## src/rtl/virtual_input_bank.sv

```systemverilog
// Virtual push-button / slide-switch bank driven by a host command strobe.
// Optional input synchronizer enabled by defining VIRTUAL_INPUT_SYNC_EN.
module virtual_input_bank #(
    parameter int NUM_BUTTONS  = 4,
    parameter int NUM_SWITCHES = 18,
    parameter int SEL_W        = 5,
    parameter int PULSE_CYCLES = 16
) (
    input  logic                    clk,
    input  logic                    reset,
    input  logic                    control,
    input  logic [SEL_W-1:0]        number,
    input  logic [1:0]              mode,
    output logic [NUM_BUTTONS-1:0]  buttons,
    output logic [NUM_SWITCHES-1:0] switches,
    output logic                    busy,
    output logic                    cmd_ack,
    output logic                    overrun
);

    localparam int NCH   = NUM_BUTTONS + NUM_SWITCHES;
    localparam int CNT_W = (PULSE_CYCLES > 2) ? $clog2(PULSE_CYCLES) : 1;
    localparam int IN_W  = SEL_W + 3;

    localparam logic [1:0] MODE_TOGGLE = 2'b00;
    localparam logic [1:0] MODE_PULSE  = 2'b01;
    localparam logic [1:0] MODE_SET    = 2'b10;
    localparam logic [1:0] MODE_CLEAR  = 2'b11;

    typedef enum logic [0:0] {
        ST_IDLE  = 1'b0,
        ST_PULSE = 1'b1
    } state_t;

    logic             in_ctrl_s;
    logic [SEL_W-1:0] in_num_s;
    logic [1:0]       in_mode_s;

`ifdef VIRTUAL_INPUT_SYNC_EN
    logic [IN_W-1:0] sync1_q, sync2_q;

    // Two-flop synchronizer so the host strobe may be fully asynchronous
    always_ff @(posedge clk or posedge reset) begin
        if (reset) begin
            sync1_q <= {IN_W{1'b0}};
            sync2_q <= {IN_W{1'b0}};
        end else begin
            sync1_q <= {control, number, mode};
            sync2_q <= sync1_q;
        end
    end

    assign in_ctrl_s = sync2_q[IN_W-1];
    assign in_num_s  = sync2_q[IN_W-2:2];
    assign in_mode_s = sync2_q[1:0];
`else
    assign in_ctrl_s = control;
    assign in_num_s  = number;
    assign in_mode_s = mode;
`endif

    state_t                  state_q, state_d;
    logic                    ctrl_q, ctrl_d;
    logic                    fire_q, fire_d;
    logic [SEL_W-1:0]        cmd_num_q, cmd_num_d;
    logic [1:0]              cmd_mode_q, cmd_mode_d;
    logic [CNT_W-1:0]        cnt_q, cnt_d;
    logic [SEL_W-1:0]        pch_q, pch_d;
    logic                    saved_q, saved_d;
    logic [NUM_BUTTONS-1:0]  buttons_q, buttons_d;
    logic [NUM_SWITCHES-1:0] switches_q, switches_d;
    logic                    busy_q, busy_d;
    logic                    ack_q, ack_d;
    logic                    overrun_q, overrun_d;

    // Channels are handled as one vector where 1 means asserted
    logic [NCH-1:0] act_cur_s, act_nxt_s;
    logic           base_s;

    // Next-state: edge detect, pulse timer and command application
    always_comb begin
        ctrl_d     = in_ctrl_s;
        fire_d     = in_ctrl_s & ~ctrl_q;
        cmd_num_d  = in_num_s;
        cmd_mode_d = in_mode_s;

        state_d   = state_q;
        cnt_d     = cnt_q;
        pch_d     = pch_q;
        saved_d   = saved_q;
        overrun_d = overrun_q;
        ack_d     = 1'b0;
        base_s    = 1'b0;

        for (int i = 0; i < NUM_BUTTONS; i++) begin
            act_cur_s[i] = ~buttons_q[NUM_BUTTONS-1-i];
        end
        for (int j = 0; j < NUM_SWITCHES; j++) begin
            act_cur_s[NUM_BUTTONS+j] = switches_q[NUM_SWITCHES-1-j];
        end
        act_nxt_s = act_cur_s;

        if (state_q == ST_PULSE) begin
            if (cnt_q == {CNT_W{1'b0}}) begin
                act_nxt_s[pch_q] = saved_q;
                state_d          = ST_IDLE;
            end else begin
                cnt_d = cnt_q - {{(CNT_W-1){1'b0}}, 1'b1};
            end
        end else begin
            cnt_d = cnt_q;
        end

        // A later command to the pulsing channel overrides the expiry restore above
        if (fire_q) begin
            if (cmd_num_q >= SEL_W'(NCH)) begin
                act_nxt_s = {NCH{1'b0}};
                state_d   = ST_IDLE;
                cnt_d     = {CNT_W{1'b0}};
                saved_d   = 1'b0;
                overrun_d = 1'b0;
                ack_d     = 1'b1;
            end else if (cmd_mode_q == MODE_PULSE) begin
                if (state_q == ST_PULSE) begin
                    overrun_d = 1'b1;
                end else begin
                    saved_d              = act_cur_s[cmd_num_q];
                    act_nxt_s[cmd_num_q] = 1'b1;
                    cnt_d                = CNT_W'(PULSE_CYCLES - 1);
                    pch_d                = cmd_num_q;
                    state_d              = ST_PULSE;
                    ack_d                = 1'b1;
                end
            end else begin
                if ((state_q == ST_PULSE) && (cmd_num_q == pch_q)) begin
                    base_s  = saved_q;
                    state_d = ST_IDLE;
                end else begin
                    base_s = act_cur_s[cmd_num_q];
                end
                case (cmd_mode_q)
                    MODE_TOGGLE: act_nxt_s[cmd_num_q] = ~base_s;
                    MODE_SET:    act_nxt_s[cmd_num_q] = 1'b1;
                    MODE_CLEAR:  act_nxt_s[cmd_num_q] = 1'b0;
                    default:     act_nxt_s[cmd_num_q] = base_s;
                endcase
                ack_d = 1'b1;
            end
        end else begin
            ack_d = 1'b0;
        end

        for (int i = 0; i < NUM_BUTTONS; i++) begin
            buttons_d[NUM_BUTTONS-1-i] = ~act_nxt_s[i];
        end
        for (int j = 0; j < NUM_SWITCHES; j++) begin
            switches_d[NUM_SWITCHES-1-j] = act_nxt_s[NUM_BUTTONS+j];
        end
        busy_d = (state_d == ST_PULSE);
    end

    // State and output registers
    always_ff @(posedge clk or posedge reset) begin
        if (reset) begin
            state_q    <= ST_IDLE;
            ctrl_q     <= 1'b0;
            fire_q     <= 1'b0;
            cmd_num_q  <= {SEL_W{1'b0}};
            cmd_mode_q <= 2'b00;
            cnt_q      <= {CNT_W{1'b0}};
            pch_q      <= {SEL_W{1'b0}};
            saved_q    <= 1'b0;
            buttons_q  <= {NUM_BUTTONS{1'b1}};
            switches_q <= {NUM_SWITCHES{1'b0}};
            busy_q     <= 1'b0;
            ack_q      <= 1'b0;
            overrun_q  <= 1'b0;
        end else begin
            state_q    <= state_d;
            ctrl_q     <= ctrl_d;
            fire_q     <= fire_d;
            cmd_num_q  <= cmd_num_d;
            cmd_mode_q <= cmd_mode_d;
            cnt_q      <= cnt_d;
            pch_q      <= pch_d;
            saved_q    <= saved_d;
            buttons_q  <= buttons_d;
            switches_q <= switches_d;
            busy_q     <= busy_d;
            ack_q      <= ack_d;
            overrun_q  <= overrun_d;
        end
    end

    assign buttons  = buttons_q;
    assign switches = switches_q;
    assign busy     = busy_q;
    assign cmd_ack  = ack_q;
    assign overrun  = overrun_q;

endmodule

```

## config.mk

```make
export PLATFORM = ihp-sg13g2
export DESIGN_NAME = virtual_input_bank
export DESIGN_NICKNAME = d
export VERILOG_FILES = /design/src/rtl/virtual_input_bank.sv
export SDC_FILE = /design/constraint.sdc
export NUM_CORES = 1
export LEC_CHECK = 0
export BUFFER_PORTS_ARGS = -buffer_cell sg13g2_buf_2
export CAP_MARGIN = 0
export CELL_PAD_IN_SITES_DETAIL_PLACEMENT = 1
export CELL_PAD_IN_SITES_GLOBAL_PLACEMENT = 1
export CORE_ASPECT_RATIO = 1.1
export CORE_MARGIN = 22
export CORE_UTILIZATION = 49
export CTS_BUF_LIST = sg13g2_buf_4
export CTS_CLUSTER_SIZE = 8
export DETAILED_ROUTE_END_ITERATION = 10
export PLACE_DENSITY = 0.86
export SLEW_MARGIN = 20
export SYNTH_ARGS = -nofsm -noshare
export SYNTH_HDL_FRONTEND = slang
export SYNTH_SLANG_ARGS = --single-unit
```

## constraint.sdc

```tcl
create_clock -name clk -period 1.5 [get_ports clk]
set_input_delay 0.075 -clock clk [delete_from_list [all_inputs] [get_ports clk]]
set_output_delay 0.075 -clock clk [all_outputs]
set_load 0.02 [all_outputs]
```

======== Word level (Yosys, flattened, before mapping) ========
Cells that the tools add are included.
Widths: inputs -> output; s select.
operators by class
  $add $sub $neg .......................... 1
  order comparisons ....................... 5
  equality and inequality tests ........... 5
  mux-type cells .......................... 43
  bitwise gates (word level) .............. 16
  reductions and logical operators ........ 10
operators by type and width
  operator             number
  $mux 22              6
  $bwmux 22            3
  $pmux 22 s3          1
  $mux 1               24
  $mux 4               6
  $and 22x22->22       1
  $not 22->22          1
  $or 22x22->22        1
  $lt 5x6->1 const B   2
  $not 1->1            12
  $demux 1 s5          2
  $ge 5x1->1 const B   2
  $reduce_and 3->1     2
  $bmux 1 s5           1
  $eq 5x5->1           1
  $ge 5x5->1 const B   1
  $eq 2x2->1 const B   2
  $logic_not 4->1      1
  $reduce_and 4->1     1
  $reduce_bool 2->1    2
  $sub 4x1->4 const B  1
  $logic_and 1x1->1    3
  $eq 2x1->1 const B   1
  $logic_not 2->1      1
  other kinds (2)      2
word-level totals
  bits in registers ....................... 44
  input bits .............................. 10
  logic and storage cells ................. 92

======== Logic depth before layout (Yosys ltp) ========
Gate-level depths: netlist of the first run.
  depth in word-level cells ............... 14
  mapped depth ............................ 10

======== Worst setup path after synthesis of the first run ========
No wires, ideal clock.
  kind .................................... flip-flop to flip-flop
  start point ............................. register cmd_num_q[1]
  end point ............................... register switches_q[14], in the netlist switches[14]
  library setup time ...................... 127 ps
  arrival ................................. 1183 ps
  data required time ...................... 1373 ps
  slack ................................... 190 ps
  stages on the path, launching flop included .. 9
  path buffers ............................ 3
  clock period less this slack ............ 1310 ps
  cells stage by stage .................... dfrbpq_1 -> buf_2 -> mux4_1 -> a22oi_1 -> and4_1 -> buf_4 -> buf_8 -> nor4_1 -> o21ai_1
between the ends
  longest elaborated chain between the ends .. 12
ends and longest elaborated chain
  element                                                            RTL line  RTL
  start: declaration                                                 65        logic [SEL_W-1:0] cmd_num_q, cmd_num_d;
  start signal: assignment                                           168       cmd_num_q <= {SEL_W{1'b0}};
  start signal: assignment                                           182       cmd_num_q <= cmd_num_d;
  $bmux 1 s5 or $eq 5x5->1 (tied branches)                           139, 135
  $mux 1 (implied by the code) or $logic_and 1x1->1 (tied branches)  139, 135
  $mux 1                                                             135       if ((state_q == ST_PULSE) && (cmd_num_q == pch_q)) begin
  $mux 1                                                             123       end else if (cmd_mode_q == MODE_PULSE) begin
  $mux 1                                                             116       if (cmd_num_q >= SEL_W'(NCH)) begin
  $mux 1                                                             115       if (fire_q) begin
  $not 1->1                                                          142       MODE_TOGGLE: act_nxt_s[cmd_num_q] = ~base_s;
  $bwmux 22                                                          142
  $pmux 22 s3                                                        141       case (cmd_mode_q)
  $mux 22                                                            123
  $mux 22 *                                                          116
  $mux 22 *                                                          115
  named net act_nxt_s[7]                                             77        logic [NCH-1:0] act_cur_s, act_nxt_s;
  end signal: assignment                                             174       switches_q <= {NUM_SWITCHES{1'b0}};
  end signal: assignment                                             188       switches_q <= switches_d;
  end: declaration                                                   71        logic [NUM_SWITCHES-1:0] switches_q, switches_d;
Mark *: on every way through the listed nets, which the timed path passes. The rest lies on a longest branch. The select of a mux whose other input is x is not followed.
A chain may end at the register's enable or synchronous reset.

======== Worst setup path after layout of the first run ========
  start point ............................. register cmd_num_q[3]
  end point ............................... register buttons_q[0], in the netlist buttons[0]
between the ends
  longest elaborated chain between the ends .. 13
ends and longest elaborated chain
  element                                                            RTL line  RTL
  $bmux 1 s5 or $eq 5x5->1 (tied branches)                           139, 135
  $mux 1 (implied by the code) or $logic_and 1x1->1 (tied branches)  139, 135
  $mux 1                                                             135
  $mux 1                                                             123
  $mux 1                                                             116
  $mux 1                                                             115
  $not 1->1                                                          142
  $bwmux 22                                                          142
  $pmux 22 s3                                                        141
  $mux 22                                                            123
  $mux 22 *                                                          116
  $mux 22 *                                                          115
  $not 1->1 *                                                        154       buttons_d[NUM_BUTTONS-1-i] = ~act_nxt_s[i];
  end signal: assignment                                             173       buttons_q <= {NUM_BUTTONS{1'b1}};
  end signal: assignment                                             187       buttons_q <= buttons_d;
  end: declaration                                                   70        logic [NUM_BUTTONS-1:0] buttons_q, buttons_d;
Every way passes the cells marked *; elsewhere a longest branch is shown, timed or not. The select of a mux whose other input is x is not followed.

==> impl_metrics.xml, run 1 <==
<?xml version="1.0" encoding="UTF-8"?>
<metrics>
  <group name="setup_path">
    <metric name="cp_launch_type" unit="">register</metric>
    <metric name="type_of_element_capturing_the_critical_path" unit="">register</metric>
    <metric name="timing.critical_path.cells" unit="">xor2_1, nor4_1, nand2_1, o21ai_1, buf_2, buf_1, nor4_1, o21ai_1</metric>
    <metric name="timing.reg2reg.setup_slack" unit="ns">0.03</metric>
    <metric name="critical_path_class" unit="">register to register</metric>
    <metric name="worst_reg2reg_startpoint" unit="">cmd_num_q[3]</metric>
    <metric name="worst-endpoint-arrival" unit="ns">1.57</metric>
    <metric name="timing.critical_path.slowest_cell_delay" unit="ns">0.23</metric>
    <metric name="worst-r2r-cell-count" unit="">8</metric>
    <metric name="rr_endpoint" unit="">buttons[0]</metric>
    <metric name="critPathMaxFanout" unit="">8</metric>
    <metric name="worstPathRequired" unit="ns">1.60</metric>
    <metric name="crit_slowest_cell" unit="">dfrbpq_1</metric>
  </group>
  <group name="cells_and_area">
    <metric name="finalInstanceArea" unit="um^2">7250</metric>
    <metric name="mostFrequentLayoutCells" unit="">buf_1, o21ai_1, mux2_1, nor2_1, buf_2</metric>
    <metric name="finish.cell_count_without_fillers" unit="">529</metric>
    <metric name="commonest_non_fill_non_tap_cell_in_the_layout" unit="">buf_1</metric>
    <metric name="layout-drive-gt1-share" unit="%">14.6</metric>
    <metric name="layout_stage_area_growth_over_the_synthesis_result" unit="%">12.5</metric>
    <metric name="filler_cell_count" unit="">911</metric>
    <metric name="final_net_count" unit="">537</metric>
    <metric name="num_antenna_cells" unit="">0</metric>
  </group>
  <group name="die">
    <metric name="num_io_pins" unit="">35</metric>
    <metric name="core_area" unit="um^2">12800</metric>
    <metric name="floorplan.initialDensity" unit="%">50.5</metric>
    <metric name="tap_cells" unit="">0</metric>
    <metric name="x_dimension_of_the_die" unit="um">153</metric>
    <metric name="dieHeight" unit="um">164</metric>
    <metric name="core.rowCount" unit="">31</metric>
    <metric name="floorplan.die_area" unit="um^2">25200</metric>
  </group>
  <group name="timing">
    <metric name="setup_viol" unit="">0</metric>
    <metric name="fin_worst_skew" unit="ns">0.00969</metric>
    <metric name="max_slew.worst_pin.slew" unit="ns">0.274</metric>
    <metric name="final_critical_path_required_period" unit="ns">1.47</metric>
    <metric name="slew_headroom" unit="%">89.1</metric>
    <metric name="rsz_0062_raised_after_global_routing" unit="">true</metric>
    <metric name="maxClockFrequency" unit="MHz">680</metric>
    <metric name="report.final.hold_viol_count" unit="">0</metric>
    <metric name="worst_hold_slack" unit="ns">0.214</metric>
    <metric name="pins_over_their_fanout_limit" unit="">0</metric>
    <metric name="report.final.slew_viol_count" unit="">0</metric>
    <metric name="postLayoutSetupSlackWorst" unit="ns">0.0290</metric>
    <metric name="share_of_the_clock_period_used_by_the_worst_path_after_layout" unit="%">98.1</metric>
  </group>
  <group name="global_route">
    <metric name="top_usage_layer" unit="">Metal2</metric>
    <metric name="groute.layer.metal3.usage" unit="%">12.8</metric>
    <metric name="grt_pass1_vias" unit="">3710</metric>
    <metric name="initial_antenna_violation_count" unit="">0</metric>
    <metric name="global_route_usage_over_all_layers" unit="%">9.01</metric>
    <metric name="maximum_number_of_pins_on_one_net_before_global_route_repair" unit="">9</metric>
    <metric name="grt_use_metal4" unit="%">0.299</metric>
    <metric name="grt_pass1_wl" unit="um">25400</metric>
    <metric name="gr-usage-metal2" unit="%">24.6</metric>
    <metric name="grt_remaining_overflow" unit="">0</metric>
  </group>
  <group name="power">
    <metric name="pwr-share-comb" unit="%">32.0</metric>
    <metric name="clock_group_share_of_total_power" unit="%">13.8</metric>
    <metric name="power_switching" unit="mW">1.10</metric>
    <metric name="power-per-cell-area" unit="nW/um^2">500</metric>
    <metric name="power.sequential.fraction" unit="%">54.2</metric>
    <metric name="power.switching_fraction" unit="%">30.3</metric>
    <metric name="power_leakage" unit="nW">323</metric>
    <metric name="max-vdd-ir-drop" unit="mV">7.73</metric>
    <metric name="internal_power_consumption" unit="mW">2.53</metric>
  </group>
  <group name="route">
    <metric name="detailedRoute.firstIterationViolations" unit="">283</metric>
    <metric name="pre_antenna_drt_iters" unit="">4</metric>
    <metric name="drc_errors" unit="">0</metric>
    <metric name="detailroute.via_count" unit="">3737</metric>
    <metric name="drt.antenna.violating_nets" unit="">0</metric>
    <metric name="wl_per_cell" unit="um">30.9</metric>
    <metric name="route.final.wire_length" unit="um">16300</metric>
    <metric name="vias_per_cell" unit="">7.06</metric>
  </group>
  <group name="placement">
    <metric name="globalplace.congestion" unit="">0.524</metric>
    <metric name="io_buffers" unit="">34</metric>
    <metric name="worst_setup_timing_slack_at_the_placement_stage" unit="ns">-0.0541</metric>
    <metric name="placed_cells" unit="">506</metric>
    <metric name="placedInstanceArea" unit="um^2">6880</metric>
    <metric name="dp.final_hpwl" unit="um">13000</metric>
  </group>
  <group name="outcome">
    <metric name="status" unit="">finished clean</metric>
  </group>
  <group name="logic_synthesis">
    <metric name="synth.yosys.warnings" unit="">1</metric>
    <metric name="synth_cell_type_count" unit="">31</metric>
    <metric name="post_synth_inst_count" unit="">443</metric>
    <metric name="synth_seq_cells" unit="">44</metric>
    <metric name="synthesis.nets" unit="">453</metric>
    <metric name="mappedNetlistArea" unit="um^2">6440</metric>
    <metric name="synth_seq_area_share" unit="%">33.5</metric>
    <metric name="average_instance_area_after_synthesis" unit="um^2">14.5</metric>
  </group>
  <group name="clocking">
    <metric name="clock_sinks" unit="">44</metric>
    <metric name="clk_latency" unit="ns">0.24</metric>
    <metric name="tritoncts.num_buffers" unit="">9</metric>
    <metric name="worst_setup_hold_path_clk_slew" unit="ns">0.05</metric>
    <metric name="cts_root_buf" unit="">buf_4</metric>
    <metric name="cts-htree-levels" unit="">3</metric>
    <metric name="clockBufferDepth" unit="">2</metric>
    <metric name="clock_tree_from_tritoncts" unit="">done</metric>
  </group>
  <group name="hold_path">
    <metric name="hp-class" unit="">input pin to async pin</metric>
  </group>
  <group name="job">
    <metric name="max_cap_violations" unit="">0</metric>
  </group>
</metrics>
[cells by family (layout without fill, tap and decap cells)]
logic type	Yosys count	count (layout)	share of synthesized area, %
xor gates and xnor gates	6	6	1.35
DFF	44	44	33.5
and+or+nand+nor	179	179	25.0
AOI/OAI and AO/OA	99	99	14.8
buffers and inverters	60	146	8.67
muxes	55	55	16.7
[cell type report]
class,count,area (um^2),share of cell area (%)
sequential,44,2160,29.8
clock inverter,4,21.8,0.300
multi-input combinational,339,3750,51.8
clock buffer,9,131,1.80
inverter,13,70.8,0.976
timing repair buffer,120,1110,15.4
[critical path, delay by kind of cell, from the launching register on]
family / cells / cell delay, ns
xor+xnor: 1 / 0.14
flops: 1 / 0.23
simple gates: 3 / 0.43
buf+inv: 2 / 0.30
compound gates: 2 / 0.24
[synthesized netlist by cell type (all sizes together)]
| cell type | number | area, um^2 |
|---|---|---|
| and4 | 2 | 29.0 |
| and2 | 12 | 109 |
| nand3b | 1 | 12.7 |
| o21ai | 51 | 463 |
| inv | 13 | 70.8 |
| mux2 | 51 | 925 |
| nor2b | 11 | 103 |
| nand2 | 18 | 134 |
| nor3 | 12 | 109 |
| nor2 | 49 | 363 |
| nand2b | 15 | 136 |
| a21o | 1 | 12.7 |
| dfrbpq | 44 | 2160 |
| mux4 | 4 | 152 |
| nor4 | 20 | 229 |
| buf | 47 | 488 |
| nand4 | 13 | 142 |
| xor2 | 6 | 87.1 |
| nand3 | 18 | 163 |
| a21oi | 21 | 191 |
| or2 | 6 | 54.4 |
| and3 | 2 | 25.4 |
| a22oi | 24 | 260 |
| a221oi | 2 | 29.0 |
[power groups by stage]
stage                     combinational [mW]  sequential, mW  clock [mW]
after floorplan                        0.781            1.96           0
after global placement                  1.07            1.97           0
after detailed placement                1.10            1.98           0
after CTS                               1.12            1.96       0.519
after global routing                    1.25            1.98       0.572
final                                   1.16            1.96       0.501
[registers in the layout (all words and copies together), names as in the netlist]
| name | flops |
|---|---|
| busy | 1 |
| buttons | 4 |
| cmd_ack | 1 |
| cmd_mode_q | 2 |
| cmd_num_q | 5 |
| cnt_q | 4 |
| ctrl_q | 1 |
| fire_q | 1 |
| overrun | 1 |
| pch_q | 5 |
| saved_q | 1 |
| switches | 18 |
[per-stage QoR]
stage / utilization (%) / power (mW) / setup TNS [ns]
floorplan: - / 2.74 / 0
global placement: 53.9 / 3.04 / 0
detailed placement: 53.9 / 3.08 / -0.436
CTS: 56.3 / 3.60 / 0
global route: 56.8 / 3.81 / -0.106
finish: 56.8 / 3.62 / 0
[layer usage]
metal	wire length (um)	share of wire [%]	vias to the layer above
Metal2	8540	52	1774
Metal4	1220	7.5	5
Metal3	6520	40	165
Metal5	65	0.40	-
Metal1	-	-	1793
[worst max path at each step]
stage          slack, ns  depth (start not counted)      endpoint          from
3_3_place_gp       0.004                          8    buttons[2]  cmd_num_q[0]
4_1_cts            0.004                          8  switches[11]  cmd_num_q[0]
2_1_floorplan       0.19                          8  switches[14]  cmd_num_q[1]
3_5_place_dp       -0.05                          8    buttons[0]  cmd_num_q[0]
6_report            0.03                          8    buttons[0]  cmd_num_q[3]
5_1_grt            -0.04                          8    buttons[0]      pch_q[4]
[repair_timing]
| action | in CTS | in global routing |
|---|---|---|
| hold endpoints to repair | 9 | 0 |
| setup buffers | 0 | 2 |
| setup endpoints to repair | 18 | 24 |
| gates resized for setup | 4 | 14 |
| pin swaps | 1 | 5 |
| hold buffers | 8 | 0 |
(Power assumes the default switching activity.)
==> inputs of run 2 (changes only) <==
Settings changed: CORE_MARGIN 22 to default, SLEW_MARGIN 20 to default.
==> run 2 against run 1 <==
  * Sequential power about the same
  * Global-route usage up 1.7 points
  * Non-clock buffer count up 2
  * Clock power up 3%
  * Clock skew up 0.00075 ns
  * Sequential share of layout area down 0.074 points
  * Register-to-register slack better by 0.03 ns
  * Fmax up 2.4%
  * Die area down 11%
  * Critical path depth down 1
  * Worst setup slack better by 0.034 ns
  * First-iteration DRC count up 21%
==> impl_metrics.xml, run 2 (synthesis results as in run 1) <==
<?xml version="1.0" encoding="UTF-8"?>
<metrics>
  <group name="outcome">
    <metric name="status" unit="">finished clean</metric>
  </group>
  <group name="cells_and_area">
    <metric name="final_net_count" unit="">539</metric>
    <metric name="finalInstanceArea" unit="um^2">7270</metric>
    <metric name="mostFrequentLayoutCells" unit="">buf_1, o21ai_1, mux2_1, nor2_1, buf_2</metric>
    <metric name="largest_register_ffs" unit="">18</metric>
    <metric name="core_occupancy_in_the_finished_layout" unit="%">56.9</metric>
    <metric name="filler_cell_count" unit="">918</metric>
    <metric name="num_antenna_cells" unit="">0</metric>
    <metric name="layout-drive-gt1-share" unit="%">14.1</metric>
    <metric name="commonest_non_fill_non_tap_cell_in_the_layout" unit="">buf_1</metric>
    <metric name="layout_stage_area_growth_over_the_synthesis_result" unit="%">12.8</metric>
  </group>
  <group name="placement">
    <metric name="dp.final_hpwl" unit="um">13500</metric>
    <metric name="globalplace.congestion" unit="">0.531</metric>
    <metric name="placedInstanceArea" unit="um^2">6900</metric>
    <metric name="io_buffers" unit="">34</metric>
  </group>
  <group name="setup_path">
    <metric name="cp_launch_type" unit="">register</metric>
    <metric name="timing.reg2reg.setup_slack" unit="ns">0.06</metric>
    <metric name="worst-endpoint-arrival" unit="ns">1.54</metric>
    <metric name="critical_path_class" unit="">register to register</metric>
    <metric name="worst_reg2reg_startpoint" unit="">cmd_num_q[1]</metric>
    <metric name="rr_endpoint" unit="">buttons[2]</metric>
    <metric name="critPathMaxFanout" unit="">8</metric>
    <metric name="worstPathRequired" unit="ns">1.61</metric>
    <metric name="worst-r2r-cell-count" unit="">7</metric>
    <metric name="type_of_element_capturing_the_critical_path" unit="">register</metric>
  </group>
  <group name="die">
    <metric name="core_area" unit="um^2">12800</metric>
    <metric name="dieHeight" unit="um">155</metric>
    <metric name="floorplan.die_area" unit="um^2">22400</metric>
    <metric name="floorplan.initialDensity" unit="%">50.5</metric>
    <metric name="num_io_pins" unit="">35</metric>
    <metric name="x_dimension_of_the_die" unit="um">144</metric>
    <metric name="core.rowCount" unit="">31</metric>
    <metric name="tap_cells" unit="">0</metric>
  </group>
  <group name="clocking">
    <metric name="cts-htree-levels" unit="">3</metric>
    <metric name="clock_sinks" unit="">44</metric>
    <metric name="clock_tree_from_tritoncts" unit="">done</metric>
    <metric name="clockBufferDepth" unit="">2</metric>
    <metric name="clk_latency" unit="ns">0.24</metric>
    <metric name="tritoncts.num_buffers" unit="">9</metric>
    <metric name="worst_setup_hold_path_clk_slew" unit="ns">0.05</metric>
    <metric name="cts_root_buf" unit="">buf_4</metric>
  </group>
  <group name="timing">
    <metric name="max_slew.worst_pin.slew" unit="ns">0.339</metric>
    <metric name="final_critical_path_required_period" unit="ns">1.44</metric>
    <metric name="slew_headroom" unit="%">86.5</metric>
    <metric name="pins_over_their_fanout_limit" unit="">0</metric>
    <metric name="report.final.slew_viol_count" unit="">0</metric>
    <metric name="share_of_the_clock_period_used_by_the_worst_path_after_layout" unit="%">95.8</metric>
    <metric name="report.final.hold_viol_count" unit="">0</metric>
    <metric name="fin_worst_skew" unit="ns">0.0104</metric>
    <metric name="maxClockFrequency" unit="MHz">696</metric>
    <metric name="rsz_0062_raised_after_global_routing" unit="">true</metric>
    <metric name="setup_viol" unit="">0</metric>
  </group>
  <group name="global_route">
    <metric name="initial_antenna_violation_count" unit="">0</metric>
    <metric name="grt_pass1_vias" unit="">3790</metric>
    <metric name="grt_remaining_overflow" unit="">0</metric>
    <metric name="maximum_number_of_pins_on_one_net_before_global_route_repair" unit="">9</metric>
    <metric name="grt_pass1_wl" unit="um">26900</metric>
    <metric name="global_route_usage_over_all_layers" unit="%">10.7</metric>
  </group>
  <group name="route">
    <metric name="drc_errors" unit="">0</metric>
    <metric name="route.final.wire_length" unit="um">17600</metric>
    <metric name="drt.antenna.violating_nets" unit="">0</metric>
    <metric name="detailedRoute.firstIterationViolations" unit="">343</metric>
    <metric name="detailroute.via_count" unit="">3855</metric>
    <metric name="pre_antenna_drt_iters" unit="">4</metric>
    <metric name="vias_per_cell" unit="">7.26</metric>
    <metric name="wl_per_cell" unit="um">33.1</metric>
  </group>
  <group name="job">
    <metric name="max_cap_violations" unit="">0</metric>
  </group>
  <group name="power">
    <metric name="totalPowerFinal" unit="mW">3.63</metric>
    <metric name="max-vdd-ir-drop" unit="mV">4.10</metric>
    <metric name="power-per-cell-area" unit="nW/um^2">499</metric>
    <metric name="power_leakage" unit="nW">318</metric>
  </group>
  <group name="hold_path">
    <metric name="hp-class" unit="">input pin to async pin</metric>
  </group>
</metrics>
## run 2: changes by cell type in the layout (fill, tap and decap cells not counted), sizes merged
| cell | previous run | this run |
|---|---|---|
| buf | 121 | 123 |
## run 2: cell type report
class / instances / area [um^2] / area share, %
Clock inverter: 4 / 21.8 / 0.300
Sequential cell: 44 / 2160 / 29.7
Multi-Input combinational cell: 339 / 3760 / 51.7
Timing Repair Buffer: 122 / 1130 / 15.6
Clock buffer: 9 / 131 / 1.80
Inverter: 13 / 70.8 / 0.974
## run 2: what timing repair did
item                                    4_1_cts  5_1_grt
pin swaps                                     1        2
endpoints found under the setup margin       15       27
hold endpoints to repair                      9        0
gates resized for setup                       2       10
setup buffers                                 2        4
hold buffers                                  8        0
## run 2: power by group
group	internal, mW	switching [mW]
Clock	0.229	0.289
Sequential	1.83	0.149
Combinational	0.441	0.691
Total	2.50	1.13
## run 2: worst max path at each step
stage	cells after the start	endpoint	startpoint
finish	7	buttons[2]	cmd_num_q[1]
global route	8	switches[6]	pch_q[3]
CTS	7	buttons[2]	cmd_num_q[1]
detailed placement	8	switches[15]	cmd_num_q[1]
global placement	8	buttons[3]	cmd_num_q[1]
floorplan	8	switches[14]	cmd_num_q[1]
## run 2: routing by layer
| metal | routed length [um] | up-vias | track usage [%] |
|---|---|---|---|
| Metal5 | 16 | - | 0 |
| Metal4 | 1610 | 4 | 1.32 |
| Metal3 | 6940 | 243 | 14.8 |
| Metal2 | 8990 | 1808 | 28.9 |
| Metal1 | - | 1800 | - |
## run 2: per-stage QoR
step,hold WS (ns),setup slack (ns),std cells,setup TNS (ns)
finish,0.199,0.0632,531,0
global route,0.192,-0.0357,531,-0.0674
detailed placement,0.166,-0.0341,504,-0.140
CTS,0.193,0.00517,527,0
global placement,0.166,0.0134,504,0
floorplan,0.107,0.190,443,0
## run 2: critical path: stages, from the launching register on
cell and delay [ns]:
dfrbpq_2 0.22, buf_4 0.14, mux4_1 0.23, a22oi_1 0.13, and4_2 0.26, buf_4 0.14
nor4_1 0.06, o21ai_1 0.13
==> inputs of run 3 (changes only) <==
Settings changed: CORE_ASPECT_RATIO 1.1 to default, GPL_TIMING_DRIVEN from default to 0.
==> run 3 against run 2 <==
  * Flip-flop and latch count unchanged
  * Final cell count increased by 11%
  * Register-to-register slack got worse by 0.17 ns
  * Critical path type unchanged
  * Die area about the same
  * The flow now finishes with violations (negative setup slack)
  * Sequential share of layout area fell by 4.4 points
  * Non-clock buffer count grew 57
  * First-iteration DRC count increased by 130%
  * Clock power rose by 13%
  * Via count increased by 26%
  * Wire length is 55% higher
==> impl_metrics.xml, run 3 (synthesis results as in run 1) <==
<?xml version="1.0" encoding="UTF-8"?>
<metrics>
  <group name="power">
    <metric name="power.switching_fraction" unit="%">35.3</metric>
    <metric name="power_switching" unit="mW">1.56</metric>
    <metric name="totalPowerFinal" unit="mW">4.41</metric>
    <metric name="power_leakage" unit="nW">235</metric>
    <metric name="power.sequential.fraction" unit="%">44.7</metric>
    <metric name="power-per-cell-area" unit="nW/um^2">513</metric>
    <metric name="pwr-share-comb" unit="%">42.0</metric>
    <metric name="clock_group_share_of_total_power" unit="%">13.2</metric>
    <metric name="max-vdd-ir-drop" unit="mV">5.26</metric>
    <metric name="internal_power_consumption" unit="mW">2.86</metric>
  </group>
  <group name="hold_path">
    <metric name="hp-class" unit="">input pin to async pin</metric>
  </group>
  <group name="timing">
    <metric name="max_slew.worst_pin.slew" unit="ns">0.293</metric>
    <metric name="rsz_0062_raised_after_global_routing" unit="">true</metric>
    <metric name="worst_hold_slack" unit="ns">0.179</metric>
    <metric name="setup_viol" unit="">22</metric>
    <metric name="fin_worst_skew" unit="ns">0.0139</metric>
    <metric name="share_of_the_clock_period_used_by_the_worst_path_after_layout" unit="%">107</metric>
    <metric name="maxClockFrequency" unit="MHz">623</metric>
    <metric name="postLayoutSetupSlackWorst" unit="ns">-0.105</metric>
    <metric name="final_critical_path_required_period" unit="ns">1.61</metric>
    <metric name="report.final.hold_viol_count" unit="">0</metric>
    <metric name="report.final.slew_viol_count" unit="">0</metric>
    <metric name="pins_over_their_fanout_limit" unit="">0</metric>
    <metric name="totalNegativeSetupSlack" unit="ns">-1.03</metric>
    <metric name="slew_headroom" unit="%">88.3</metric>
  </group>
  <group name="placement">
    <metric name="dp.final_hpwl" unit="um">15100</metric>
    <metric name="io_buffers" unit="">34</metric>
    <metric name="globalplace.congestion" unit="">0.549</metric>
  </group>
  <group name="cells_and_area">
    <metric name="layout_stage_area_growth_over_the_synthesis_result" unit="%">33.4</metric>
    <metric name="multi_input_comb_area" unit="um^2">3980</metric>
    <metric name="filler_cell_count" unit="">833</metric>
    <metric name="num_antenna_cells" unit="">0</metric>
    <metric name="commonest_non_fill_non_tap_cell_in_the_layout" unit="">buf_1</metric>
    <metric name="mostFrequentLayoutCells" unit="">buf_1, buf_2, o21ai_1, mux2_1, nor2_1</metric>
    <metric name="layout-drive-gt1-share" unit="%">27.0</metric>
    <metric name="regArea" unit="um^2">2170</metric>
    <metric name="largest_register_ffs" unit="">18</metric>
    <metric name="final_net_count" unit="">596</metric>
  </group>
  <group name="global_route">
    <metric name="grt_pass1_wl" unit="um">34300</metric>
    <metric name="grt_remaining_overflow" unit="">0</metric>
    <metric name="maximum_number_of_pins_on_one_net_before_global_route_repair" unit="">9</metric>
    <metric name="initial_antenna_violation_count" unit="">0</metric>
    <metric name="grt_pass1_vias" unit="">4367</metric>
    <metric name="global_route_usage_over_all_layers" unit="%">14.3</metric>
  </group>
  <group name="clocking">
    <metric name="clock_sinks" unit="">44</metric>
    <metric name="clk_latency" unit="ns">0.26</metric>
    <metric name="tritoncts.num_buffers" unit="">9</metric>
    <metric name="clockBufferDepth" unit="">2</metric>
    <metric name="cts_root_buf" unit="">buf_4</metric>
    <metric name="clock_tree_from_tritoncts" unit="">done</metric>
    <metric name="worst_setup_hold_path_clk_slew" unit="ns">0.05</metric>
    <metric name="cts-htree-levels" unit="">3</metric>
  </group>
  <group name="setup_path">
    <metric name="critical_path_class" unit="">register to register</metric>
    <metric name="type_of_element_capturing_the_critical_path" unit="">register</metric>
    <metric name="worst-endpoint-arrival" unit="ns">1.71</metric>
    <metric name="timing.critical_path.cells" unit="">buf_8, buf_16, mux4_1, a22oi_1, and4_1, buf_8, buf_2, nor2_2, o21ai_1</metric>
    <metric name="cp_launch_type" unit="">register</metric>
    <metric name="worstPathRequired" unit="ns">1.60</metric>
    <metric name="crit_slowest_cell" unit="">and4_1</metric>
    <metric name="critPathMostFrequentCell" unit="">buf_8</metric>
    <metric name="critical-path-top-delay-family" unit="">buffers and inverters</metric>
    <metric name="timing.critical_path.slowest_cell_delay" unit="ns">0.24</metric>
    <metric name="critPathMaxFanout" unit="">6</metric>
    <metric name="critical_path.n_buffers_inverters" unit="">4</metric>
  </group>
  <group name="die">
    <metric name="core.rowCount" unit="">29</metric>
    <metric name="dieHeight" unit="um">150</metric>
    <metric name="floorplan.initialDensity" unit="%">51.5</metric>
    <metric name="core_area" unit="um^2">12500</metric>
    <metric name="floorplan.die_area" unit="um^2">22400</metric>
    <metric name="x_dimension_of_the_die" unit="um">150</metric>
    <metric name="tap_cells" unit="">0</metric>
    <metric name="num_io_pins" unit="">35</metric>
  </group>
  <group name="job">
    <metric name="max_cap_violations" unit="">0</metric>
  </group>
  <group name="outcome">
    <metric name="violations" unit="">negative setup slack</metric>
    <metric name="status" unit="">finished, violations left</metric>
  </group>
  <group name="route">
    <metric name="detailroute.via_count" unit="">4861</metric>
    <metric name="detailedRoute.firstIterationViolations" unit="">786</metric>
    <metric name="drc_errors" unit="">0</metric>
    <metric name="vias_per_cell" unit="">8.27</metric>
    <metric name="wl_per_cell" unit="um">46.2</metric>
    <metric name="route.final.wire_length" unit="um">27200</metric>
    <metric name="drt.antenna.violating_nets" unit="">0</metric>
    <metric name="pre_antenna_drt_iters" unit="">5</metric>
  </group>
</metrics>
-- run 3: cell types whose count changed in the layout (fill, tap and decap cells not counted), sizes merged --
cell,before,now
buf,123,180
-- run 3: layer usage --
layer / wire [um] / vias to the layer above / global-route usage (%)
Metal1: - / 1905 / -
Metal2: 11400 / 2373 / 34.5
Metal3: 10900 / 539 / 20.3
Metal4: 4480 / 44 / 4.15
Metal5: 406 / - / 0.0971
-- run 3: final timing paths --
kind / end / from / cells after the start / slack [ns]
worst max-delay path: switches[5] / cmd_num_q[1] / 9 / -0.11
worst min-delay path: switches[8] / reset / 2 / 0.18
worst max register to register: switches[5] / cmd_num_q[1] / 9 / -0.11
worst min register to register: fire_q / ctrl_q / 1 / 0.28
max in group asynchronous: fire_q / reset / 5 / 0.39
min in group clk: cmd_num_q[4] / number[4] / 2 / 0.28
-- run 3: layout make-up --
class | instances | area share [%]
plain buffers | 43 | 5.78
multi-input cells | 339 | 46.3
clock buffers | 9 | 1.52
flip-flops and latches | 44 | 25.3
repair buffers | 136 | 20.0
clock inverters | 4 | 0.253
inverters | 13 | 0.823
-- run 3: what timing repair did --
action	in CTS	in global routing
setup buffers	16	38
endpoints found under the setup margin	28	24
pin swaps	12	43
gates resized for setup	80	59
hold buffers	8	0
endpoints found under the hold margin	9	0
-- run 3: stage by stage --
stage	setup slack [ns]	utilization [%]	cell area (um^2)	cells
after global routing	-0.165	68.6	8590	588
after floorplan	0.190	-	6440	443
after CTS	-0.00670	63.5	7950	556
after global placement	-0.157	53.9	6750	477
after detailed placement	-0.629	56.4	7060	519
final	-0.105	68.6	8590	588
-- run 3: power groups by stage --
stage | clock (mW) | sequential [mW] | combinational (mW)
3_5_place_dp | 0 | 1.96 | 1.26
4_1_cts | 0.538 | 1.94 | 1.43
5_1_grt | 0.626 | 1.99 | 1.91
3_3_place_gp | 0 | 1.95 | 1.13
2_1_floorplan | 0 | 1.96 | 0.781
6_report | 0.584 | 1.97 | 1.85
-- run 3: worst register-to-register path: stages (launching register included) --
cell      delay (ns)
dfrbpq_2        0.22
buf_8           0.09
buf_16          0.08
mux4_1          0.23
a22oi_1         0.17
and4_1          0.24
buf_8           0.10
buf_2           0.08
nor2_2          0.09
o21ai_1         0.16
